The PDK used here is ASAP7 with modified .lib files: the timing, capacitance and power values were changed, while the .lef, .gds and wire RC files are unchanged. All results below are for the modified .lib, and differ from what the original PDK gives.

<file path="src/rtl/common.sv">
// common: shared types and constants for the video memory server.
//   state_t              - access sequencer states
//   PALETTE_BASE_DEFAULT - SRAM byte address of the 64-entry ULA+ palette
package common;

    typedef enum logic [2:0] {
        IDLE,
        VRD0,
        VRD1,
        CRD0,
        CRD1,
        CWR0,
        CWR1,
        CWR2
    } state_t;

    localparam logic [18:0] PALETTE_BASE_DEFAULT = 19'h7FFC0;

endpackage

</file>
<file path="src/rtl/video_mem_server.sv">
// video_mem_server: arbitrates one asynchronous SRAM between video fetch and CPU.
// Ports:
//   clk28, rst_n                      - 28 MHz clock, async active-low reset
//   screen_page                       - 0: screen in page 5, 1: page 7
//   vid_req, vid_req_is_up,
//   vid_req_addr                      - video read request (screen or palette)
//   vid_ack, vid_data_valid, vid_data - video accept pulse, read-data pulse, byte
//   cpu_req, cpu_wr, cpu_addr,
//   cpu_wdata                         - CPU request, held until cpu_ack
//   cpu_ack, cpu_rdata_valid,
//   cpu_rdata                         - CPU accept pulse, read-data pulse, byte
//   ram_a, ram_dout, ram_din          - SRAM address, write data, read data
//   ram_oe_n, ram_we_n, ram_dout_en   - SRAM enables and data bus drive enable
module video_mem_server
    import common::*;
#(
    parameter logic [18:0] PALETTE_BASE   = PALETTE_BASE_DEFAULT,
    parameter int          CPU_STARVE_MAX = 3
) (
    input  logic        clk28,
    input  logic        rst_n,
    input  logic        screen_page,
    input  logic        vid_req,
    input  logic        vid_req_is_up,
    input  logic [14:0] vid_req_addr,
    output logic        vid_ack,
    output logic        vid_data_valid,
    output logic [7:0]  vid_data,
    input  logic        cpu_req,
    input  logic        cpu_wr,
    input  logic [18:0] cpu_addr,
    input  logic [7:0]  cpu_wdata,
    output logic        cpu_ack,
    output logic        cpu_rdata_valid,
    output logic [7:0]  cpu_rdata,
    output logic [18:0] ram_a,
    output logic [7:0]  ram_dout,
    input  logic [7:0]  ram_din,
    output logic        ram_oe_n,
    output logic        ram_we_n,
    output logic        ram_dout_en
);

    localparam int SW = $clog2(CPU_STARVE_MAX + 2);
    localparam logic [SW-1:0] SMAX = SW'(CPU_STARVE_MAX);

    state_t        state, next_state;
    logic [SW-1:0] starve;
    logic          decision, cpu_win, vid_win;
    logic          unused_addr_bit;

    assign unused_addr_bit = vid_req_addr[14];

    function automatic logic [18:0] vid_addr(input logic up, input logic page, input logic [13:0] a);
        return up ? {PALETTE_BASE[18:6], a[5:0]} : {2'b00, page ? 3'd7 : 3'd5, a};
    endfunction

    // Only the last cycle of each access (or IDLE) may start a new one,
    // which lets grants run back to back with no idle cycle.
    assign decision = state inside {IDLE, VRD1, CRD1, CWR2};
    assign cpu_win  = decision && cpu_req && (!vid_req || starve == SMAX);
    assign vid_win  = decision && vid_req && !cpu_win;

    always_comb begin
        next_state = IDLE;
        case (state)
            VRD0:    next_state = VRD1;
            CRD0:    next_state = CRD1;
            CWR0:    next_state = CWR1;
            CWR1:    next_state = CWR2;
            default: next_state = vid_win ? VRD0 : cpu_win ? (cpu_wr ? CWR0 : CRD0) : IDLE;
        endcase
    end

    always_ff @(posedge clk28 or negedge rst_n) begin
        if (!rst_n) begin
            state  <= IDLE;
            starve <= '0;
        end else begin
            state  <= next_state;
            starve <= (!cpu_req || cpu_win) ? '0 :
                      (vid_win && starve != SMAX) ? starve + 1'b1 : starve;
        end
    end

    // Every SRAM control is registered from next_state so strobes are glitch-free;
    // the async reset drops we_n/dout_en immediately even mid-write.
    always_ff @(posedge clk28 or negedge rst_n) begin
        if (!rst_n) begin
            vid_ack         <= 1'b0;
            cpu_ack         <= 1'b0;
            vid_data_valid  <= 1'b0;
            cpu_rdata_valid <= 1'b0;
            vid_data        <= '0;
            cpu_rdata       <= '0;
            ram_a           <= '0;
            ram_dout        <= '0;
            ram_oe_n        <= 1'b1;
            ram_we_n        <= 1'b1;
            ram_dout_en     <= 1'b0;
        end else begin
            vid_ack         <= vid_win;
            cpu_ack         <= cpu_win;
            ram_oe_n        <= !(next_state inside {VRD0, VRD1, CRD0, CRD1});
            ram_we_n        <= next_state != CWR1;
            ram_dout_en     <= next_state inside {CWR0, CWR1, CWR2};
            vid_data_valid  <= state == VRD1;
            cpu_rdata_valid <= state == CRD1;
            if (vid_win)
                ram_a <= vid_addr(vid_req_is_up, screen_page, vid_req_addr[13:0]);
            else if (cpu_win)
                ram_a <= cpu_addr;
            if (cpu_win && cpu_wr)
                ram_dout <= cpu_wdata;
            if (state == VRD1)
                vid_data <= ram_din;
            if (state == CRD1)
                cpu_rdata <= ram_din;
        end
    end

endmodule

</file>
<file path="config.mk">
export PLATFORM = asap7
export DESIGN_NAME = video_mem_server
export DESIGN_NICKNAME = d
export VERILOG_FILES = /design/src/rtl/common.sv /design/src/rtl/video_mem_server.sv
export SDC_FILE = /design/constraint.sdc
export NUM_CORES = 1
export LEC_CHECK = 0
export ABC_AREA = 1
export BUFFER_PORTS_ARGS = -buffer_cell BUFx2_ASAP7_75t_R
export CAP_MARGIN = 25
export CORE_AREA = 1 1 7.6 14.2
export CORNER = WC
export DETAILED_ROUTE_END_ITERATION = 7
export DIE_AREA = 0 0 8.6 15.2
export HOLD_SLACK_MARGIN = 2.0
export PLACE_DENSITY = 0.81
export SLEW_MARGIN = 20
export SYNTH_ARGS = -nofsm -noshare
export SYNTH_HDL_FRONTEND = slang
export SYNTH_SLANG_ARGS = --single-unit
export WC_NLDM_LIB_FILES = /design/modified/asap7sc7p5t_AO_RVT_SS_nldm_211120.lib /design/modified/asap7sc7p5t_INVBUF_RVT_SS_nldm_220122.lib /design/modified/asap7sc7p5t_OA_RVT_SS_nldm_211120.lib /design/modified/asap7sc7p5t_SIMPLE_RVT_SS_nldm_211120.lib /design/modified/asap7sc7p5t_SEQ_RVT_SS_nldm_220123.lib
</file>
<file path="constraint.sdc">
# times in ps, capacitances in fF
create_clock -name clk28 -period 580 [get_ports clk28]
set_input_delay 29 -clock clk28 [delete_from_list [all_inputs] [get_ports clk28]]
set_output_delay 29 -clock clk28 [all_outputs]
set_load 0.5 [all_outputs]
</file>
<file path="asap7_excerpts/config.mk">
# Some lines of asap7/config.mk
# The design's config.mk overrides what is set with ?=.
export DONT_USE_CELLS          = *x1p*_ASAP7* *xp*_ASAP7*
export DONT_USE_CELLS          += SDF* ICG*
export MIN_ROUTING_LAYER       ?= M2
export MIN_CLK_ROUTING_LAYER   ?= M4
export MAX_ROUTING_LAYER       ?= M7
</file>
<file path="asap7_excerpts/tech.lef">
# Some lines of asap7/lef/asap7_tech_1x_201209.lef
LAYER M2
  TYPE ROUTING ;
  DIRECTION HORIZONTAL ;
  WIDTH 0.018 ;
  PITCH 0.045 0.036 ;
END M2
LAYER M3
  TYPE ROUTING ;
  DIRECTION VERTICAL ;
  PITCH 0.036 ;
  WIDTH 0.018 ;
END M3
LAYER M4
  TYPE ROUTING ;
  DIRECTION HORIZONTAL ;
  PITCH 0.048 ;
  WIDTH 0.024 ;
END M4
LAYER M5
  TYPE ROUTING ;
  DIRECTION VERTICAL ;
  PITCH 0.048 ;
  WIDTH 0.024 ;
END M5
LAYER M6
  TYPE ROUTING ;
  DIRECTION HORIZONTAL ;
  PITCH 0.064 ;
  WIDTH 0.032 ;
END M6
LAYER M7
  TYPE ROUTING ;
  DIRECTION VERTICAL ;
  PITCH 0.064 ;
  WIDTH 0.032 ;
  TYPE ROUTING ;
  DIRECTION VERTICAL ;
END M7
# Some lines of asap7/lef/asap7sc7p5t_28_R_1x_220121a.lef
SITE asap7sc7p5t
  CLASS CORE ;
  SIZE 0.054 BY 0.270 ;
END asap7sc7p5t
</file>
<file path="asap7_excerpts/setRC.tcl">
# Some lines of asap7/setRC.tcl
# kohm/um and fF/um, for estimates until the routed wires are extracted.
set_layer_rc -layer M2 -resistance 4.62311E-02 -capacitance 1.84542E-01
set_layer_rc -layer M3 -resistance 3.63251E-02 -capacitance 1.53955E-01
set_layer_rc -layer M4 -resistance 2.03083E-02 -capacitance 1.89434E-01
set_layer_rc -layer M5 -resistance 1.93005E-02 -capacitance 1.71593E-01
set_layer_rc -layer M6 -resistance 1.18619E-02 -capacitance 1.76146E-01
set_layer_rc -layer M7 -resistance 1.25311E-02 -capacitance 1.47030E-01
set_wire_rc -signal -resistance 3.23151E-02 -capacitance 1.73323E-01
set_wire_rc -clock -resistance 5.13971E-02 -capacitance 1.44549E-01
</file>
<file path="asap7_excerpts/modified/cells.lib">
/* Modified .lib (not the original ASAP7 values) */
/* An excerpt, not the whole library; the values are the modified ones that the flow read. Cells:
   for some kinds of gate, the type with the most total area after synthesis of run 1. Some cells of
   the worst setup path after layout of run 1 are included. Delay tables are given for some arcs of
   that path, cut to the rows and columns near its slews and loads. Of an arc's conditions, only
   those that set its delay on the path are kept. Further tables are examples, with their first few
   index points only. Units and nominal conditions, the same in each file, are given once.
   Everything else is left out. */
/* /design/modified/asap7sc7p5t_AO_RVT_SS_nldm_211120.lib (modified) */
library (asap7sc7p5t_AO_RVT_SS_nldm_211120) {
  delay_model : table_lookup;
  capacitive_load_unit (1,ff);
  leakage_power_unit : "1pW";
  time_unit : "1ps";
  voltage_unit : "1V";
  nom_voltage : 0.63;
  lu_table_template (delay_template_7x7_x1) {
    variable_1 : input_net_transition;
    variable_2 : total_output_net_capacitance;
  }
  cell (AOI21x1_ASAP7_75t_R) {
    area : 0.11664;
    leakage_power () {
      value : 922.473;
    }
    pin (Y) {
      direction : output;
      function : "(!A1 * !B) + (!A2 * !B)";
      max_capacitance : 23.04;
      timing () {
        related_pin : "B";
        timing_sense : negative_unate;
        timing_type : combinational;
        when : "(A1 * !A2)";
        cell_rise (delay_template_7x7_x1) {
          index_1 ("10, 20");
          index_2 ("2.88, 5.76, 11.52, 23.04");
          values ( \
            "31.8769, 50.866, 88.729, 164.517", \
            "34.8467, 53.9718, 91.8044, 167.63" \
          );
        }
      }
    }
    pin (A1) {
      direction : input;
      capacitance : 1.18387;
    }
    pin (A2) {
      direction : input;
      capacitance : 1.01815;
    }
    pin (B) {
      direction : input;
      capacitance : 1.2263;
    }
  }
}
/* /design/modified/asap7sc7p5t_INVBUF_RVT_SS_nldm_220122.lib (modified) */
library (asap7sc7p5t_INVBUF_RVT_SS_nldm_211120) {
  lu_table_template (delay_template_7x7_x1) {
    variable_1 : input_net_transition;
    variable_2 : total_output_net_capacitance;
  }
  power_lut_template (power_template_7x7_x1) {
    variable_1 : input_transition_time;
    variable_2 : total_output_net_capacitance;
  }
  cell (BUFx2_ASAP7_75t_R) {
    area : 0.0729;
    leakage_power () {
      value : 1112.68;
    }
    pin (Y) {
      direction : output;
      function : "A";
      max_capacitance : 92.16;
      timing () {
        related_pin : "A";
        timing_sense : positive_unate;
        timing_type : combinational;
        cell_rise (delay_template_7x7_x1) {
          index_1 ("20, 40");
          index_2 ("1.44, 2.88");
          values ( \
            "23.9176, 28.1363", \
            "29.3616, 33.5967" \
          );
        }
      }
    }
    pin (A) {
      direction : input;
      capacitance : 0.62806;
    }
  }
  cell (INVx1_ASAP7_75t_R) {
    area : 0.04374;
    leakage_power () {
      value : 396.008;
    }
    pin (Y) {
      direction : output;
      function : "!A";
      max_capacitance : 46.08;
      internal_power () {
        related_pin : "A";
        rise_power (power_template_7x7_x1) {
          index_1 ("5, 10");
          index_2 ("0.72, 1.44, 2.88");
          values ( \
            "0.0786203, 0.079834, 0.0806968", \
            "0.0763728, 0.0781028, 0.0791198" \
          );
        }
      }
    }
    pin (A) {
      direction : input;
      capacitance : 0.578766;
    }
  }
  cell (INVx3_ASAP7_75t_R) {
    area : 0.0729;
    pin (Y) {
      direction : output;
      function : "!A";
      max_capacitance : 92.16;
      timing () {
        related_pin : "A";
        timing_sense : negative_unate;
        timing_type : combinational;
        cell_fall (delay_template_7x7_x1) {
          index_1 ("40, 80, 160");
          index_2 ("1.44, 2.88, 5.76");
          values ( \
            "12.8671, 16.785, 22.5537", \
            "17.1935, 22.6104, 30.9718", \
            "23.0896, 30.6423, 42.3537" \
          );
        }
      }
    }
    pin (A) {
      direction : input;
      capacitance : 1.64217;
    }
  }
}
/* /design/modified/asap7sc7p5t_OA_RVT_SS_nldm_211120.lib (modified) */
library (asap7sc7p5t_OA_RVT_SS_nldm_211120) {
  lu_table_template (delay_template_7x7_x1) {
    variable_1 : input_net_transition;
    variable_2 : total_output_net_capacitance;
  }
  cell (OAI21x1_ASAP7_75t_R) {
    area : 0.11664;
    leakage_power () {
      value : 1126.43;
    }
    pin (Y) {
      direction : output;
      function : "(!A1 * !A2) + (!B)";
      max_capacitance : 46.08;
      timing () {
        related_pin : "A1";
        timing_sense : negative_unate;
        timing_type : combinational;
        cell_rise (delay_template_7x7_x1) {
          index_1 ("5, 10");
          index_2 ("0.72, 1.44, 2.88");
          values ( \
            "14.0543, 18.4031, 26.9673", \
            "15.3663, 19.6945, 28.3203" \
          );
        }
      }
    }
    pin (A1) {
      direction : input;
      capacitance : 1.53208;
    }
    pin (A2) {
      direction : input;
      capacitance : 1.30281;
    }
    pin (B) {
      direction : input;
      capacitance : 1.73966;
    }
  }
}
/* /design/modified/asap7sc7p5t_SIMPLE_RVT_SS_nldm_211120.lib (modified) */
library (asap7sc7p5t_SIMPLE_RVT_SS_nldm_211120) {
  lu_table_template (delay_template_7x7_x1) {
    variable_1 : input_net_transition;
    variable_2 : total_output_net_capacitance;
  }
  power_lut_template (power_template_7x7_x1) {
    variable_1 : input_transition_time;
    variable_2 : total_output_net_capacitance;
  }
  cell (AND2x2_ASAP7_75t_R) {
    area : 0.08748;
    leakage_power () {
      value : 1355.08;
    }
    pin (Y) {
      direction : output;
      function : "(A * B)";
      max_capacitance : 92.16;
    }
    pin (A) {
      direction : input;
      capacitance : 0.434071;
    }
    pin (B) {
      direction : input;
      capacitance : 0.475676;
    }
  }
  cell (AND2x4_ASAP7_75t_R) {
    area : 0.1458;
    pin (Y) {
      direction : output;
      function : "(A * B)";
      max_capacitance : 184.32;
      timing () {
        related_pin : "B";
        timing_sense : positive_unate;
        timing_type : combinational;
        cell_fall (delay_template_7x7_x1) {
          index_1 ("20, 40, 80");
          index_2 ("2.88, 5.76");
          values ( \
            "30.15, 34.4485", \
            "36.7306, 40.9149", \
            "46.8089, 51.3698" \
          );
        }
      }
    }
    pin (A) {
      direction : input;
      capacitance : 0.924229;
    }
    pin (B) {
      direction : input;
      capacitance : 0.887427;
    }
  }
  cell (NAND2x1_ASAP7_75t_R) {
    area : 0.08748;
    leakage_power () {
      value : 662.935;
    }
    pin (Y) {
      direction : output;
      function : "(!A) + (!B)";
      max_capacitance : 46.08;
      timing () {
        related_pin : "B";
        timing_sense : negative_unate;
        timing_type : combinational;
        cell_fall (delay_template_7x7_x1) {
          index_1 ("80, 160, 320");
          index_2 ("1.44, 2.88");
          values ( \
            "30.0583, 41.245", \
            "38.7924, 54.1561", \
            "48.7747, 70.1344" \
          );
        }
      }
      internal_power () {
        related_pin : "B";
        rise_power (power_template_7x7_x1) {
          index_1 ("5, 10");
          index_2 ("0.72, 1.44, 2.88");
          values ( \
            "0.205929, 0.21237, 0.217056", \
            "0.197472, 0.205537, 0.211123" \
          );
        }
      }
    }
    pin (A) {
      direction : input;
      capacitance : 1.21162;
    }
    pin (B) {
      direction : input;
      capacitance : 1.21102;
    }
  }
  cell (NOR2x1_ASAP7_75t_R) {
    area : 0.08748;
    leakage_power () {
      value : 973.822;
    }
    pin (Y) {
      direction : output;
      function : "(!A * !B)";
      max_capacitance : 46.08;
    }
    pin (A) {
      direction : input;
      capacitance : 1.30688;
    }
    pin (B) {
      direction : input;
      capacitance : 1.32836;
    }
  }
  cell (NOR2x2_ASAP7_75t_R) {
    area : 0.1458;
    pin (Y) {
      direction : output;
      function : "(!A * !B)";
      max_capacitance : 92.16;
      timing () {
        related_pin : "A";
        timing_sense : negative_unate;
        timing_type : combinational;
        cell_rise (delay_template_7x7_x1) {
          index_1 ("10, 20, 40");
          index_2 ("5.76, 11.52, 23.04");
          values ( \
            "34.3799, 55.8915, 98.8011", \
            "37.7013, 59.2226, 102.214", \
            "43.7591, 65.2606, 108.154" \
          );
        }
      }
    }
    pin (A) {
      direction : input;
      capacitance : 2.51608;
    }
    pin (B) {
      direction : input;
      capacitance : 2.67884;
    }
  }
  cell (OR2x2_ASAP7_75t_R) {
    area : 0.08748;
    leakage_power () {
      value : 1574.88;
    }
    pin (Y) {
      direction : output;
      function : "(A) + (B)";
      max_capacitance : 92.16;
      timing () {
        related_pin : "A";
        timing_sense : positive_unate;
        timing_type : combinational;
        cell_rise (delay_template_7x7_x1) {
          index_1 ("5, 10");
          index_2 ("1.44, 2.88");
          values ( \
            "33.661, 40.5079", \
            "36.0909, 42.9313" \
          );
        }
      }
    }
    pin (A) {
      direction : input;
      capacitance : 0.600753;
    }
    pin (B) {
      direction : input;
      capacitance : 0.618263;
    }
  }
  cell (TIEHIx1_ASAP7_75t_R) {
    area : 0.04374;
    leakage_power () {
      value : 0.710968;
    }
    pin (H) {
      direction : output;
      function : "1";
    }
  }
  cell (XOR2x2_ASAP7_75t_R) {
    area : 0.16038;
    leakage_power () {
      value : 2172.41;
    }
    pin (Y) {
      direction : output;
      function : "(A * !B) + (!A * B)";
      max_capacitance : 92.16;
      timing () {
        related_pin : "A";
        timing_sense : positive_unate;
        timing_type : combinational;
        when : "!B";
        cell_rise (delay_template_7x7_x1) {
          index_1 ("5, 10");
          index_2 ("1.44, 2.88, 5.76");
          values ( \
            "22.6776, 26.8692, 34.0913", \
            "23.6776, 27.8602, 35.0772" \
          );
        }
      }
    }
    pin (A) {
      direction : input;
      capacitance : 1.22005;
    }
    pin (B) {
      direction : input;
      capacitance : 1.29766;
    }
  }
}
/* /design/modified/asap7sc7p5t_SEQ_RVT_SS_nldm_220123.lib (modified) */
library (asap7sc7p5t_SEQ_RVT_SS_nldm_220123) {
  lu_table_template (delay_template_7x7) {
    variable_1 : input_net_transition;
    variable_2 : total_output_net_capacitance;
  }
  power_lut_template (passive_power_template_7x1) {
    variable_1 : input_transition_time;
  }
  cell (DFFASRHQNx1_ASAP7_75t_R) {
    area : 0.37908;
    leakage_power () {
      value : 3163.47;
    }
    pin (QN) {
      direction : output;
      function : "IQN";
      max_capacitance : 46.08;
      timing () {
        related_pin : "CLK";
        timing_sense : non_unate;
        timing_type : rising_edge;
        cell_rise (delay_template_7x7) {
          index_1 ("20, 40, 80, 160");
          index_2 ("1.44, 2.88, 5.76, 11.52");
          values ( \
            "94.4722, 108.761, 132.414, 173.534", \
            "101.809, 116.095, 139.757, 180.942", \
            "113.363, 127.652, 151.313, 192.488", \
            "129.713, 143.987, 167.633, 208.807" \
          );
        }
      }
    }
    pin (CLK) {
      direction : input;
      capacitance : 0.616254;
      internal_power () {
        when : "(!D * !RESETN * !SETN * !QN)";
        rise_power (passive_power_template_7x1) {
          index_1 ("5, 10");
          values ( \
            "0.23774, 0.23598" \
          );
        }
      }
    }
    pin (D) {
      direction : input;
      capacitance : 0.749492;
    }
    pin (RESETN) {
      direction : input;
      capacitance : 0.999715;
    }
    pin (SETN) {
      direction : input;
      capacitance : 1.4575;
    }
    ff (IQN,IQNN) {
      clear : "!SETN";
      clocked_on : "CLK";
      next_state : "!D";
      preset : "!RESETN";
    }
  }
}
</file>
The following results are with the modified .lib, not the original.
# Word-level counts from Yosys, hierarchy flattened
# Cells that the tools add are included.
[totals]
wordCells = 59
ff_bits = 56
output_inout_bits = 50
[classes]
n_reduce_logical = 18
addsub = 1
eq_ne = 17
muxes = 10
[op_table]
columns = ["cell", "count"]
rows = [
  ["19-bit two-way mux", 3],
  ["3-bit equality test, second input constant", 8],
  ["3-bit by 2-bit equality test with 1-bit output, second input constant", 5],
  ["3-bit two-way mux", 5],
  ["3-bit one-hot mux with 4 select lines", 1],
  ["4-bit nonzero test", 2],
  ["3-bit by 1-bit equality test with 1-bit output, second input constant", 2],
  ["1-bit logical AND", 6],
  ["1-bit logical NOT", 4],
  ["2-bit nonzero test", 2],
  ["3-bit by 1-bit adder with 3-bit output, second input constant", 1],
  ["3-bit logical NOT", 1],
  ["3-bit by 2-bit != test with 1-bit output, second input constant", 1],
  ["3-bit != test, second input constant", 1],
  ["3-bit nonzero test", 1],
  ["1-bit logical OR", 2],
  ["2-bit two-way mux", 1],
]

# Logic depth before layout (Yosys ltp)
# Gate-level depths: netlist of run 1.
[logic_depth]
ltp_word = 11
mapped_depth = 9
depth_no_buf = 8

# Least setup slack after synthesis of run 1
# OpenSTA, ideal clock, no wires.
[synth_path]
path_kind = "register -> register"
startpoint = "register state[0]"
endpoint = "register ram_a[10]"
setup_ps = 39.2
period_less_slack_ps = 444.5
arrival_ps = 405.3
setup_slack_ps = 135.5
n_path_buf = 0
path_stages_with_launch = 8
cell_sequence = "DFFASRHQNx1 INVx2 AND2x4 AOI21x1 NAND2x1 OAI21x1 NAND2x1 OAI21x1"
[synth_between]
elab_chain_cells = 7
elab_cells_between_ends = 12
[synth_rtl]
columns = ["element", "line_no", "rtl"]
rows = [
  ["start, declared", "video_mem_server.sv:47", "state_t state, next_state;"],
  ["start signal, assigned", "video_mem_server.sv:80", "state <= next_state;"],
  ["3-bit by 2-bit equality test with 1-bit output, or another cell as far along", "video_mem_server.sv:60", "assign decision = state inside {IDLE, VRD1, CRD1, CWR2};"],
  ["4-bit nonzero test (*)", "video_mem_server.sv:60", ""],
  ["1-bit logical AND (2 in a row)", "video_mem_server.sv:61", "assign cpu_win = decision && cpu_req && (!vid_req || starve == SMAX);"],
  ["1-bit logical NOT", "video_mem_server.sv:62", "assign vid_win = decision && vid_req && !cpu_win;"],
  ["1-bit logical AND", "video_mem_server.sv:62", ""],
  ["19-bit two-way mux / 2-bit nonzero test (equally long branches)", "-", ""],
  ["end signal, assigned", "video_mem_server.sv:110", "ram_a <= vid_addr(vid_req_is_up, screen_page, vid_req_addr[13:0]);"],
  ["end signal, assigned", "video_mem_server.sv:112", "ram_a <= cpu_addr;"],
  ["end, declared", "video_mem_server.sv:36", "output logic [18:0] ram_a,"],
]
# Every way passes the cells marked *; elsewhere a longest branch is shown, timed or not.
# A chain may end at the register's enable or synchronous reset.

# Final worst setup path of run 1
[layout_path]
startpoint = "register state[0]"
endpoint = "register ram_a[3]"
# The elaborated chain is that of the path after synthesis.

# The excerpt's cells in the synthesized netlist of run 1
[synth_cells_by_type]
columns = ["cell", "count", "area_um2"]
rows = [
  ["DFFASRHQNx1", 56, 21.228],
  ["INVx1", 79, 3.455],
  ["NAND2x1", 38, 3.324],
  ["AOI21x1", 26, 3.033],
  ["OAI21x1", 17, 1.983],
  ["AND2x2", 19, 1.662],
  ["NOR2x1", 11, 0.962],
  ["BUFx2", 6, 0.437],
  ["XOR2x2", 2, 0.321],
  ["OR2x2", 3, 0.262],
  ["AND2x4", 1, 0.146],
  ["NOR2x2", 1, 0.146],
  ["INVx3", 1, 0.073],
  ["TIEHIx1", 1, 0.044],
  ["other types (13)", 61, 6.751],
  ["total", 322, 43.827],
]

# Slew, load and delay along the final worst setup path of run 1
# With extracted wires. A load is pins plus wire; the timer also models wire resistance, so a delay can differ from the table's value at that load.
[layout_launch]
path_kind = "register -> register"
launch_clk_at_ps = 73.4
[layout_path_arcs]
columns = ["cell", "arc", "edges", "input_wire_delay_ps", "input_transition_ps", "fanout", "output_load_fF", "cell_delay_ps"]
rows = [
  ["DFFASRHQNx1", "CLK -> QN", "rise -> rise", 0.0, 46.5, 5, 4.29, 129.4],
  ["INVx2", "A -> Y", "rise -> fall", 0.2, 88.8, 3, 3.14, 28.8],
  ["AND2x4", "B -> Y", "fall -> fall", 0.1, 31.6, 3, 3.40, 34.6],
  ["AOI21x1", "B -> Y", "fall -> rise", 0.2, 17.2, 8, 8.82, 72.5],
  ["INVx3", "A -> Y", "rise -> fall", 0.9, 144.2, 2, 3.87, 32.7],
  ["NOR2x2", "A -> Y", "fall -> rise", 0.3, 38.5, 16, 20.33, 93.9],
  ["NAND2x1", "B -> Y", "rise -> fall", 7.9, 188.8, 1, 1.89, 45.6],
  ["NAND3x1", "A -> Y", "fall -> rise", 0.2, 59.1, 1, 0.68, 29.7],
  ["BUFx2", "A -> Y", "rise -> rise", 0.0, 34.4, 1, 0.99, 26.5],
]
[layout_capture]
arrival_ps = 577.2
t_required_ps = 625.8
setup_slack_ps = 48.6

The following results are with the modified .lib, not the original.
==> run_results.csv, run 1 <==
group,metric,value,unit
synth,synth_top_area_share,48.4,%
global_routing,grt_pass1_wl,1660,um
critical_path,crit_family,"simple AND/OR/NAND/NOR gates",
detailed_routing,vias,3468,
critical_path,crit_cells,8,
placed_design,port_buffers,105,
cells_and_area,multi_input_area,17.6,um^2
synth,avgSynthCellArea,0.136,um^2
critical_path,critical_path.max_fanout,16,
timing,clock_skew,5.69,ps
floorplanning,initial_utilization,51.8,%
timing,fin_crit_sh,91.6,%
timing,setup_viol_count_final,0,
critical_path,cp.arrival,577,ps
critical_path,rr_startpoint,"state[0]$_DFF_PN0_",
synth,synth_commonest_cells,"INVx1, DFFASRHQNx1, NAND2x1, AOI21x1, AND2x2",
critical_path,crit_end,"ram_a[3]$_DFFE_PN0P_",
synth,yosys_warnings,1,
detailed_routing,first_iter_violations,32,
critical_path,crit_buf_inv,3,
synth,syn_area,43.8,um^2
synth,synthTopCellsByArea,"DFFASRHQNx1, INVx1, NAND2x1, AOI21x1, NAND3x1",
global_routing,gr-total-overflow,0,
cells_and_area,nNetsFinal,615,
timing,tns,0,ps
critical_path,path_cells,"INVx2, AND2x4, AOI21x1, INVx3, NOR2x2, NAND2x1, NAND3x1, BUFx2",
cells_and_area,utilization,74.0,%
critical_path,rr_endpoint,"ram_a[3]$_DFFE_PN0P_",
timing,grt_setup_unrepaired,"false",
hold_path,hp-class,"input pin to flip-flop",
timing,slew_viol_final,0,
pwr,p_per_area,8390,nW/um^2
synth,synthCells,322,
critical_path,critPathLaunchType,"flip-flop",
synth,yosys.area.top_type,"DFFASRHQNx1",
clock_network,numCtsBuffers,5,
synth,async_reset_ff_share,100,%
detailed_routing,drt_pass1_iterations,3,
global_routing,grt_pass1_vias,3616,
critical_path,r2r_setup_slack,49,ps
outcome,status,"complete, no violations",
pwr,vdd_drop_max,0.00225,V
critical_path,cpPeakStageDelay,129,ps
critical_path,required,626,ps
cells_and_area,fill_cells,430,
critical_path,path_class,"flip-flop to flip-flop",
detailed_routing,via_per_inst,5.29,
synth,synthFlopType,"DFFASRHQNx1",
placed_design,dp_slack,71.0,ps
clock_network,cts_root_buf,"BUFx4",
clock_network,clk_latency,74,ps
flow_run,maxCapViolations,0,
critical_path,end_kind,"flip-flop",
critical_path,critPathSlowestCell,"DFFASRHQNx1",
detailed_routing,drt-wirelength-per-cell,1.51,um
critical_path,startpoint,"state[0]$_DFF_PN0_",
global_routing,grt_usage,9.85,%
synth,synth_seq_cells,56,
timing,max_freq,1880,MHz
floorplanning,fp.dieH,15.2,um
floorplanning,core_area,84.7,um^2
timing,hold_viol,0,
detailed_routing,ant_nets,0,
synth,ys_seq_area_share,48.4,%
critical_path,r2r_cells,8,
clock_network,cts.sinks,56,
timing,setup_ws,48.6,ps
pwr,power_leakage,358,nW
placed_design,place.gp.congestion,0.550,
cells_and_area,final_layout_size_suffix_gt1_share,40.4,%
cells_and_area,areaGrowthSynthToFinish,43.0,%
cells_and_area,n_antenna_cell,0,
clock_network,htree_levels,2,
floorplanning,num_rows,48,
synth,synth.most_common_cell,"INVx1",
synth,ys_types,27,
clock_network,cts.clk_slew.worst_paths,47,ps
detailed_routing,wl,992,um
timing,maxSlewHeadroom,26.9,%
detailed_routing,drc,0,
placed_design,dpl.hpwl,726,um
clock_network,clk_path_buf_depth,2,
global_routing,grt_max_degree,32,
floorplanning,num_io_pins,107,
timing,fin_crit,531,ps
clock_network,cts_tree,"built",
cells_and_area,seq_area,21.2,um^2
floorplanning,die-area,131,um^2
timing,tightest_slew,234,ps
floorplanning,die_w,8.60,um
[where the power goes]
group	switching, mW	internal, mW
clock	0.0387	0.0149
sequential	0.0170	0.167
combinational	0.163	0.125
total	0.219	0.306
[cells by family after synthesis]
family / Yosys count / share of synthesized area (%)
and+or+nand+nor: 105 / 23.9
buffers and inverters: 95 / 11.2
AOI/OAI and AO/OA: 63 / 15.6
DFF: 56 / 48.4
xor gates and xnor gates: 2 / 0.732
other: 1 / 0.0998
[tightest hold or removal path: cells and delay by family]
| family | cells | cell delay, ps |
|---|---|---|
| buffers and inverters | 2 | 43 |
| AND/OR/NAND/NOR | 2 | 41 |
[cells in the final DEF (no fill, tap or decap), types with 3 or more instances in the layout]
cell type / netlist / final
OAI21x1: 17 / 17
AND3x1: 13 / 13
NOR2x1: 11 / 11
OR2x2: 3 / 3
DFFASRHQNx1: 56 / 56
TIEHIx1: 1 / 56
BUFx4: 0 / 5
BUFx2: 6 / 185
AND2x2: 19 / 19
AOI21x1: 26 / 26
NAND3x1: 15 / 15
NAND2x1: 38 / 38
AO21x1: 18 / 18
INVx1: 79 / 79
[flip-flops by register name (all words and copies together), names as in the netlist, 3 cells and up]
register   cells
state          3
ram_dout       8
vid_data       8
cpu_rdata      8
starve         3
ram_a         19
[metrics by stage]
stage | cell area (um^2) | hold slack (ps) | std cells | power (mW)
finish | 62.7 | 6.99 | 655 | 0.526
detailed placement | 56.0 | 56.0 | 573 | 0.455
CTS | 62.7 | 4.87 | 655 | 0.527
floorplan | 46.2 | -16.4 | 377 | 0.390
global route | 62.7 | 6.14 | 655 | 0.546
global placement | 56.0 | 55.4 | 573 | 0.450
[layer usage]
layer | wire (um) | GRT usage, % | up-vias | share of wire, %
M6 | 0 | 0 | 0 | 0
M4 | 56 | 2.16 | 74 | 5.6
M7 | 0 | 0 | - | 0
M5 | 65 | 3.98 | 0 | 6.6
M1 | - | - | 1381 | -
M2 | 284 | 16.6 | 1834 | 29
M3 | 586 | 24.5 | 179 | 59
[layout make-up]
class                           count  area share (%)
Clock buffer                        5           0.814
Clock inverter                      3            1.19
Inverter                           83            5.96
Multi-Input combinational cell    170            28.1
Sequential cell                    56            33.9
Tap cell                           96            4.47
Tie cell                           56            3.91
Timing Repair Buffer              186            21.7
[worst min-delay path by stage]
| stage | start | to | slack (ps) | cells after the start |
|---|---|---|---|---|
| final | vid_req_addr[5] | ram_a[5]$_DFFE_PN0P_ | 7 | 4 |
| after global placement | cpu_wdata[0] | ram_dout[0]$_DFFE_PN0P_ | 55 | 3 |
| after CTS | rst_n | ram_oe_n$_DFF_PN1_ | 5 | 5 |
| after floorplan | rst_n | ram_oe_n$_DFF_PN1_ | -16 | 0 |
| after global routing | vid_req_addr[7] | ram_a[7]$_DFFE_PN0P_ | 6 | 4 |
| after detailed placement | cpu_wdata[1] | ram_dout[1]$_DFFE_PN0P_ | 56 | 3 |
[timing repair]
| item | CTS | global route |
|---|---|---|
| gates resized for setup | 0 | 0 |
| hold endpoints to repair | 77 | 0 |
| hold buffers | 74 | 0 |
| setup buffers | 0 | 0 |
| setup endpoints to repair | 0 | 0 |
Power figures use the tool's default switching activity.
==> run 2, diff against run 1 <==
GPL_TIMING_DRIVEN = 0   (was default)
The following results are with the modified .lib, not the original.
==> run_results.csv, run 2 (same netlist as run 1, synthesis figures left out) <==
group,metric,value,unit
cells_and_area,top_register,"ram_a",
timing,setup_viol_count_final,0,
clock_network,clk_path_buf_depth,2,
timing,grt_setup_unrepaired,"false",
flow_run,maxCapViolations,0,
pwr,power.total,0.524,mW
clock_network,cts.clk_slew.worst_paths,46,ps
critical_path,required,623,ps
detailed_routing,drt-wirelength-per-cell,1.46,um
detailed_routing,vias,3406,
timing,slew_viol_final,0,
detailed_routing,wl,952,um
pwr,p_per_area,8320,nW/um^2
clock_network,clk_latency,73,ps
timing,maxSlewHeadroom,38.1,%
timing,tns,0,ps
detailed_routing,drt_pass1_iterations,3,
cells_and_area,final_common_cell,"BUFx2",
cells_and_area,n_antenna_cell,0,
critical_path,cpPeakStageDelay,129,ps
pwr,power_leakage,371,nW
cells_and_area,areaGrowthSynthToFinish,43.6,%
detailed_routing,ant_nets,0,
timing,hold_ws,4.13,ps
clock_network,cts_root_buf,"BUFx4",
global_routing,grt_usage,9.51,%
detailed_routing,first_iter_violations,32,
outcome,status,"complete, no violations",
global_routing,grt_pass1_wl,1600,um
cells_and_area,utilization,74.3,%
hold_path,hp-class,"input pin to flip-flop",
critical_path,critical_path.max_fanout,10,
detailed_routing,highest_layer,"M5",
global_routing,grt_max_degree,24,
detailed_routing,drc,0,
floorplanning,initial_utilization,51.8,%
floorplanning,core_area,84.7,um^2
critical_path,path_cells,"INVx2, AND2x4, AOI21x1, INVx3, NOR2x2, BUFx12f, AOI21x1, AOI21x1, BUFx2",
cells_and_area,fill_cells,438,
floorplanning,num_rows,48,
detailed_routing,wirelength_m2,282,um
clock_network,ctsResizeCount,0,
critical_path,cpMostUsedCell,"AOI21x1",
timing,hold_viol,0,
critical_path,end_kind,"flip-flop",
cells_and_area,nNetsFinal,612,
clock_network,htree_levels,2,
timing,fin_crit_sh,87.3,%
global_routing,grt_pass1_vias,3571,
critical_path,path_class,"flip-flop to flip-flop",
timing,fin_crit,507,ps
pwr,vdd_drop_max,0.00203,V
floorplanning,fp.dieH,15.2,um
detailed_routing,m4_length,51,um
timing,max_freq,1970,MHz
clock_network,cts.sinks,56,
cells_and_area,multi_input_area,17.6,um^2
cells_and_area,final_cell_area,62.9,um^2
cells_and_area,final_cell_mix,"BUFx2, INVx1, DFFASRHQNx1, TIEHIx1, NAND2x1",
critical_path,cp.arrival,550,ps
floorplanning,die_w,8.60,um
floorplanning,num_io_pins,107,
clock_network,cts_tree,"built",
cells_and_area,seq_area,21.2,um^2
placed_design,dpl_cell_area,57.1,um^2
cells_and_area,final_layout_size_suffix_gt1_share,40.1,%
floorplanning,die-area,131,um^2
critical_path,critPathLaunchType,"flip-flop",
critical_path,critPathSlowestCell,"DFFASRHQNx1",
placed_design,place.gp.congestion,0.542,
detailed_routing,via_per_inst,5.22,
detailed_routing,wl_m3,548,um
timing,tightest_slew,198,ps
placed_design,dpl.hpwl,738,um
placed_design,port_buffers,102,
clock_network,numCtsBuffers,5,
global_routing,gr-total-overflow,0,
timing,clock_skew,6.99,ps
cells_and_area,largest_register_ffs,19,
[run 2: cell count changes in the layout (fill, tap and decap cells not counted)]
cell	delta
BUFx12f	+2
BUFx3	+3
BUFx4	+1
BUFx16f	+1
INVx5	-1
BUFx2	-11
INVx3	+2
CKINVDCx5p33	-1
BUFx6f	+1
[run 2: layout make-up]
class	instances	share of cell area, %
Sequential cell	56	33.7
Clock inverter	3	0.741
Multi-Input combinational cell	170	28.0
Timing Repair Buffer	171	20.5
Inverter	83	5.93
Clock buffer	5	0.811
Tap cell	96	4.45
Tie cell	56	3.89
Buffer	12	1.90
[run 2: critical path, delay by kind of cell (launching register included)]
family | cells | cell delay (ps)
buffers and inverters | 4 | 128
AND/OR/NAND/NOR | 2 | 98
flip-flops | 1 | 129
AO/OA/AOI/OAI | 3 | 117
[run 2: worst paths after layout]
kind / start / to / slack (ps) / depth (start not counted)
worst max-delay path: state[0]$_DFF_PN0_ / ram_dout[1]$_DFFE_PN0P_ / 73 / 9
min in group asynchronous: rst_n / vid_data[2]$_DFFE_PN0P_ / 13 / 5
worst min-delay path: cpu_addr[18] / ram_a[18]$_DFFE_PN0P_ / 4 / 4
max in group asynchronous: rst_n / ram_we_n$_DFF_PN1_ / 484 / 6
worst min register to register: ram_a[14]$_DFFE_PN0P_ / ram_a[14]$_DFFE_PN0P_ / 92 / 1
worst max register to register: state[0]$_DFF_PN0_ / ram_dout[1]$_DFFE_PN0P_ / 73 / 9
[run 2: metal layers]
layer / global-route usage [%] / vias to the layer above
M2: 16.2 / 1791
M5: 4.18 / 0
M7: 0 / -
M3: 23.3 / 169
M6: 0 / 0
M4: 2.07 / 71
M1: - / 1375
[run 2: timing repair]
item / 4_1_cts / 5_1_grt
setup buffers: 0 / 0
setup endpoints to repair: 0 / 0
hold buffers: 65 / 2
hold endpoints to repair: 77 / 3
[run 2: per-stage QoR]
step	setup slack (ps)	instances
finish	73.5	652
global route	54.2	652
CTS	73.6	650
detailed placement	95.9	577
global placement	99.9	575
floorplan	136	377
[run 2: power by group]
group / switching [mW] / total [mW] / internal [mW]
combinational: 0.162 / 0.289 / 0.127
clock: 0.0364 / 0.0506 / 0.0142
sequential: 0.0172 / 0.184 / 0.167
